`src/rtl/pulse_launcher.sv`:
```
// Queues single-cycle event pulses and launches them one at a time towards the
// CDC handshake, waiting for the full ack rise/fall round trip between launches.
module pulse_launcher #(
    parameter int CNT_W   = 4,
    parameter int TIMEOUT = 64
) (
    input  logic             clk_fast,
    input  logic             rst,
    input  logic             event_in,
    input  logic             ack,
    input  logic             clr_err,
    output logic             data_from_fast,
    output logic [CNT_W-1:0] pending,
    output logic             busy,
    output logic             overflow,
    output logic             timeout_err
);

    typedef enum logic [1:0] {
        IDLE    = 2'd0,
        SEND    = 2'd1,
        WAIT_HI = 2'd2,
        WAIT_LO = 2'd3
    } state_t;

    localparam logic [CNT_W-1:0] PEND_MAX = '1;
    localparam logic [15:0]      TMR_LAST = 16'(TIMEOUT - 1);

    state_t           state_q, state_d;
    logic [CNT_W-1:0] pend_q, pend_d;
    logic [15:0]      tmr_q, tmr_d;
    logic             dfast_q, busy_q, ovf_q, tmo_q;
    logic             launch, ovf_set, tmo_set;

    assign launch = (state_q == IDLE) && (pend_q != '0) && !ack;

    always_comb begin
        state_d = state_q;
        tmo_set = 1'b0;
        case (state_q)
            IDLE:    if (launch) state_d = SEND;
            SEND:    state_d = WAIT_HI;
            WAIT_HI: begin
                if (ack) state_d = WAIT_LO;
                else if (tmr_q == TMR_LAST) begin
                    state_d = IDLE;
                    tmo_set = 1'b1;
                end
            end
            WAIT_LO: begin
                if (!ack) state_d = IDLE;
                else if (tmr_q == TMR_LAST) begin
                    state_d = IDLE;
                    tmo_set = 1'b1;
                end
            end
            default: state_d = IDLE;
        endcase
    end

    // A launch and a new event in the same edge cancel; saturation drops the event.
    always_comb begin
        pend_d  = pend_q;
        ovf_set = 1'b0;
        if (event_in && !launch) begin
            if (pend_q == PEND_MAX) ovf_set = 1'b1;
            else                    pend_d  = pend_q + 1'b1;
        end else if (!event_in && launch) begin
            pend_d = pend_q - 1'b1;
        end
    end

    always_comb begin
        tmr_d = tmr_q;
        if (state_d != state_q)
            tmr_d = '0;
        else if ((state_q == WAIT_HI || state_q == WAIT_LO) && tmr_q != '1)
            tmr_d = tmr_q + 1'b1;
    end

    always_ff @(posedge clk_fast) begin
        if (!rst) begin
            state_q <= IDLE;
            pend_q  <= '0;
            tmr_q   <= '0;
            dfast_q <= 1'b0;
            busy_q  <= 1'b0;
            ovf_q   <= 1'b0;
            tmo_q   <= 1'b0;
        end else begin
            state_q <= state_d;
            pend_q  <= pend_d;
            tmr_q   <= tmr_d;
            dfast_q <= (state_d == SEND);
            busy_q  <= (state_d != IDLE);
            ovf_q   <= (ovf_q & ~clr_err) | ovf_set;
            tmo_q   <= (tmo_q & ~clr_err) | tmo_set;
        end
    end

    assign data_from_fast = dfast_q;
    assign pending        = pend_q;
    assign busy           = busy_q;
    assign overflow       = ovf_q;
    assign timeout_err    = tmo_q;

endmodule

```
`config.mk`:
```
export PLATFORM = ihp-sg13g2
export DESIGN_NAME = pulse_launcher
export DESIGN_NICKNAME = d
export VERILOG_FILES = /design/src/rtl/pulse_launcher.sv
export SDC_FILE = /design/constraint.sdc
export NUM_CORES = 1
export LEC_CHECK = 0
export BUFFER_PORTS_ARGS = -buffer_cell sg13g2_buf_1
export CORE_AREA = 22 22 90 93
export CTS_CLUSTER_DIAMETER = 60
export DETAILED_ROUTE_END_ITERATION = 12
export DIE_AREA = 0 0 112 115
export PLACE_DENSITY = 0.84
export SLEW_MARGIN = 20
export SYNTH_ARGS = -nofsm -noshare
export SYNTH_HDL_FRONTEND = slang
export SYNTH_SLANG_ARGS = --single-unit
```
`constraint.sdc`:
```
create_clock -name clk_fast -period 2.8 [get_ports clk_fast]
set_input_delay 0.42 -clock clk_fast [delete_from_list [all_inputs] [get_ports clk_fast]]
set_output_delay 0.42 -clock clk_fast [all_outputs]
set_load 0.01 [all_outputs]
```
== After elaboration in Yosys (flattened, before gate mapping) ==
Cells that the tools add are included.
Word-level totals
  register bits: 26
  bits of input ports: 5
  output and inout bits: 8
Operators by class
  $add $sub $neg: 3
  equal/unequal tests: 9
  multiplexer cells: 14
  bitwise logic cells: 6
  reductions and logical operators: 15
Operators by type and width (number)
  $add A16 B1 Y16 const B: 1
  $eq A16 B6 Y1 const B: 1
  $ne A16 B16 Y1 const B: 1
  $mux W4: 3
  $mux W2: 4
  $pmux W2 S4: 1
  $logic_and A1 B1 Y1: 5
  $mux W1: 5
  $add A4 B1 Y4 const B: 1
  $eq A2 B1 Y1 const B: 2
  $eq A2 B2 Y1 const B: 2
  $eq A4 B4 Y1 const B: 1
  $reduce_bool A2 Y1: 2
  $reduce_bool A4 Y1: 1
  $sub A4 B1 Y4 const B: 1
  $logic_not A1 Y1: 3
  $and A1 B1 Y1: 2
  $logic_not A2 Y1: 1
  $ne A2 B2 Y1: 1
  $ne A2 B2 Y1 const B: 1
  $not A1 Y1: 2
  $or A1 B1 Y1: 2
  $pmux W1 S2: 1
  $reduce_and A2 Y1: 1
  other kinds (2): 2

== Longest topological paths before layout ==
  depth after elaboration: 7
  gate-level depth with buffers: 7
  gate-level depth less buffers: 4

== Least setup slack after synthesis ==
Ideal clock, no wire load.
  path type: input port to flip-flop
  start: input port ack
  end: register pend_q[0] (netlist: pending[0])
  setup time: 0.118 ns
  arrival time: 1.064 ns
  setup slack: 1.618 ns
  stages on the path: 5
  buffers on the path: 1
  cell sequence: or3_1 buf_1 nor2_1 mux2_1 mux2_1
Between the ends
  longest elaborated chain between the ends: 6
  elaborated cells between the ends (all ways): 9
  classes of those cells: eq/ne: 1; mux: 1; reduce/logical: 7
Ends and longest elaborated chain
  start, declared: line 10  | input logic ack,
  $logic_not A1 Y1 (*)
  $logic_and A1 B1 Y1 (*): line 35  | assign launch = (state_q == IDLE) && (pend_q != '0) && !ack;
  $logic_not A1 Y1: line 65  | if (event_in && !launch) begin
  $logic_and A1 B1 Y1: line 65
  $ne A2 B2 Y1 (no line) / $reduce_bool A2 Y1 (equally long branches)
  $reduce_and A2 Y1 (no line)
  end signal, assigned: line 92  | pend_q <= pend_d;
  end, declared: line 30  | logic [CNT_W-1:0] pend_q, pend_d;
Mark *: on every way between the ends. The rest lies on a longest branch, timed or not.
A chain may end at the register's enable or synchronous reset.

== Worst setup path in the final report ==
  start: register state_q[1]
  end: register tmr_q[15]
Between the ends
  longest elaborated chain between the ends: 7
  elaborated cells between the ends (all ways): 15
  classes of those cells: eq/ne: 4; mux: 5; reduce/logical: 6
Ends and longest elaborated chain
  start, declared: line 29  | state_t state_q, state_d;
  start signal, assigned: line 91  | state_q <= state_d;
  $logic_not A2 Y1: line 35, 40
  $logic_and A1 B1 Y1 (2 in a row): line 35
  $mux W2: line 41  | IDLE: if (launch) state_d = SEND;
  $pmux W2 S4: line 40  | case (state_q)
  $ne A2 B2 Y1: line 75  | if (state_d != state_q)
  $reduce_or A2 Y1 (no line)
  end signal, assigned: line 93  | tmr_q <= tmr_d;
  end, declared: line 31  | logic [15:0] tmr_q, tmr_d;
Parallel ways exist; a longest one is shown, timed or not.

==> results.md <==
| Metric | This run |
|:---|:---|
| Area growth from synthesis to layout | 9.13% |
| Number of design-rule violations left by the first detailed-router iteration | 102 |
| Clock insertion delay at the later pin of the skew report | 210 ps |
| Detailed-routing iteration count for the pre-antenna-repair pass | 4 |
| Core ar. | 4600 µm² |
| Critical path type | reg -> reg |
| Sequential cell fraction of total power | 0.745 |
| Post-synthesis instance total | 168 |
| Leakage component of the power | 0.110 µW |
| CTS tree | done |
| Clock skew | 12.5 ps |
| Cts repair resizes | 0 |
| Proportion of power drawn by the clock network | 0.162 |
| Maximum number of pins on one net before global-route repair | 9 |
| Antenna Diode Count | 0 |
| Critical-path maximum fanout | 8 |
| Status | complete, no violations |
| Dominant cell by count in the synthesized netlist | sg13g2_dfrbpq_1 |
| Combinational family with the most area after synthesis | simple AND/OR/NAND/NOR gates |
| Global-route wire length before repair | 7580 µm |
| Slew Limit Fails | 0 |
| Critical path startpoint category | flip-flop |
| Endpoint required time on the critical path | 2900 ps |
| Slew Limit Headroom | 0.891 |
| Clock sink count | 26 |
| Number of buffers created by CTS | 5 |
| Worst r2r dst | tmr_q[15] |
| Xor and xnor fraction of the mapped netlist area | 0.00518 |
| Total negative slack for setup checks | 0 ps |
| Port-buffer cells | 12 |
| Total overflow reported by the global router | 0 |
| R2r startpoint | state_q[1] |
| Height of the chip | 115 µm |
| # setup viols final | 0 |
| Yosys warning total | 1 |
| Share of final-layout standard cells stronger than drive strength 1 | 0.0563 |
| Count of nets left with antenna violations after detail routing | 0 |
| Unique cell type count in the Yosys netlist | 31 |
| Routed wire length per instance | 21.5 µm |
| Final Hold Fails | 0 |
| P_int | 574 µW |
| Worst Hold Path Cells | 2 |
| Arrival @ worst endpoint | 1470 ps |
| Cell family with most CP delay | simple AND/OR/NAND/NOR gates |
| Final period utilization | 0.490 |
| First element of the critical path | state_q[1] |
| Clock period minus final worst setup slack | 1370 ps |
| Critical path endpoint category | flip-flop |
| Deepest clock path buffer count | 2 |
| Worst setup path end | tmr_q[15] |
| H-tree depth | 2 |
| Number of rows in the core area | 18 |
| Starting utilization of the core area | 0.609 |
| DRT Wirelength | 4580 µm |
| Number of cells in the design after placement | 206 |
| Post-synthesis compound-gate area fraction | 0.143 |
| Number of well taps | 0 |
| Clock slew seen by the registers of the worst setup and hold paths | 80 ps |
| MaxCap Viol Count | 0 |
| Pins over their fanout limit | 0 |
| Worst-path cell chain | buf_1, buf_1, nand4_1, nor4_1, a21oi_1, a21oi_1 |
| Netlist area before placement | 2800 µm² |
| Worst path depth | 6 |
| Kind of path behind the tightest hold check | reg -> reg |
| Synth top area share | 0.454 |
| Simple logic cell fraction of the synthesized area | 0.309 |
| Combined buffer and inverter count along the critical path | 2 |
| Peak ir drop on the vdd network | 1690 µV |
| Non-filler instance count after layout | 213 |
| Hold Buf Count CTS | 0 |
| Net switching power | 123 µW |
| Transition time at the pin with the least slew margin | 273 ps |
| Cell types with the highest counts after synthesis | sg13g2_dfrbpq_1, sg13g2_and2_1, sg13g2_nor2_1 |
| DIE AREA | 12900 µm² |
| Largest incremental delay on the critical path | 290 ps |
| Count of state elements after synthesis | 26 |
| Placed wire-length estimate after detailed placement | 3630 µm |
| Number of buffers added for setup after CTS | 0 |
| Initial antenna violation count | 0 |
| Highest achievable clock rate | 0.729 GHz |
| Combinational share of power | 0.093 |
| Syn_area_per_cell | 16.7 µm² |
| Leading cell types by total area after synthesis | sg13g2_dfrbpq_1, sg13g2_a221oi_1, sg13g2_and2_1, sg13g2_a21oi_1, sg13g2_nand4_1 |
| Cell at the slowest stage of the critical path | sg13g2_nor4_1 |
| Register-to-register setup slack | 1430 ps |
| Number of global-route vias before repair | 1312 |
| All-Layer GR Usage | 0.0528 |
| Remaining routing DRC violations | 0 |
| Power per cell area | 228 nW/µm² |
| Multiplexer share of the synthesized area | 0.0259 |
| Vias | 1411 |
| CTS Root Buffer Type | sg13g2_buf_2 |
| Via count normalized by instance count | 6.62 |
| Worst reg2reg path depth | 6 |
| Gp weighted congestion | 0.468 |
| Number of nets in the layout | 218 |
| Fill cells | 221 |
| Sequential element share of the synthesized area | 0.454 |
| Final core occ | 0.664 |
| I/O pin total | 13 |
| Switching share of power | 0.176 |
| RSZ-0062 raised after global routing | no |
| Post-synthesis cell type with the largest combined area | sg13g2_dfrbpq_1 |
| Top_reg_cell synth | sg13g2_dfrbpq_1 |
| Die W | 112 µm |
kinds of logic (layout without fill, tap and decap cells):
kind of cell,Yosys count,count (layout)
multiplexers,4,4
XOR/XNOR,1,1
flip-flops,26,26
other,1,26
AO/OA/AOI/OAI,36,36
buffers and inverters,14,34
AND/OR/NAND/NOR,86,86
state kept, by name (all words and copies together), names as in the netlist:
register / flops
overflow: 1
busy: 1
pending: 4
state_q: 2
tmr_q: 16
data_from_fast: 1
timeout_err: 1
worst register-to-register path, delay by kind of cell, from the launching register on:
| kind | cells | stage delay [ps] |
|---|---|---|
| compound gates | 2 | 200 |
| buf+inv | 2 | 320 |
| flops | 1 | 210 |
| simple gates | 2 | 530 |
cell usage in the layout, fill, tap and decap left out:
cell type	n
sg13g2_a21o_1	2
sg13g2_a21oi_1	11
sg13g2_a221oi_1	11
sg13g2_a22oi_1	4
sg13g2_and2_1	14
sg13g2_and3_1	3
sg13g2_and4_1	3
sg13g2_buf_1	22
sg13g2_buf_2	5
sg13g2_dfrbpq_1	26
sg13g2_inv_1	7
sg13g2_mux2_1	4
sg13g2_nand2_1	7
sg13g2_nand2b_1	3
sg13g2_nand3_1	8
sg13g2_nand4_1	9
sg13g2_nor2_1	13
sg13g2_nor2b_1	1
sg13g2_nor3_1	6
sg13g2_nor3_2	1
sg13g2_nor4_1	6
sg13g2_nor4_2	2
sg13g2_o21ai_1	8
sg13g2_or2_1	3
sg13g2_or3_1	2
sg13g2_or3_2	4
sg13g2_or4_1	1
sg13g2_tiehi	26
sg13g2_xnor2_1	1
area by class of cell:
cell class | instances | area (µm²) | area share
inverters | 5 | 27.2 | 0.00890
tie cells | 26 | 189 | 0.0617
repair buffers | 22 | 160 | 0.0522
clock inverters | 2 | 10.9 | 0.00356
flip-flops and latches | 26 | 1270 | 0.416
multi-input cells | 127 | 1350 | 0.442
clock buffers | 5 | 45.4 | 0.0148
worst min path at each step:
stage,endpoint,start
2_1_floorplan,tmr_q[5],tmr_q[5]
3_3_place_gp,data_from_fast,state_q[1]
3_5_place_dp,data_from_fast,state_q[1]
4_1_cts,timeout_err,timeout_err
5_1_grt,timeout_err,timeout_err
6_report,timeout_err,timeout_err
layer usage:
metal | track usage | routed length [µm]
Metal2 | 0.144 | 2360
Metal3 | 0.0730 | 1880
Metal4 | 0.00625 | 331
Metal5 | 0 | 0
power groups by stage:
| stage | clock, µW | sequential (µW) | combinational, µW |
|---|---|---|---|
| 6_report | 113 | 519 | 64.6 |
| 2_1_floorplan | 0 | 529 | 53.8 |
| 3_5_place_dp | 0 | 530 | 62.9 |
| 4_1_cts | 118 | 518 | 63.2 |
| 5_1_grt | 131 | 518 | 71.6 |
| 3_3_place_gp | 0 | 529 | 59.7 |
per-stage QoR:
stage               total power, µW  hold WS (ps)  area (µm²)  worst slack (ps)
CTS                             699           311        3060              1450
global placement                588           273        3000              1480
floorplan                       583           285        2980              1620
global route                    721           340        3060              1310
finish                          696           308        3060              1430
detailed placement              593           279        3000              1440
Note: power is estimated with default switching activity, not from simulation.
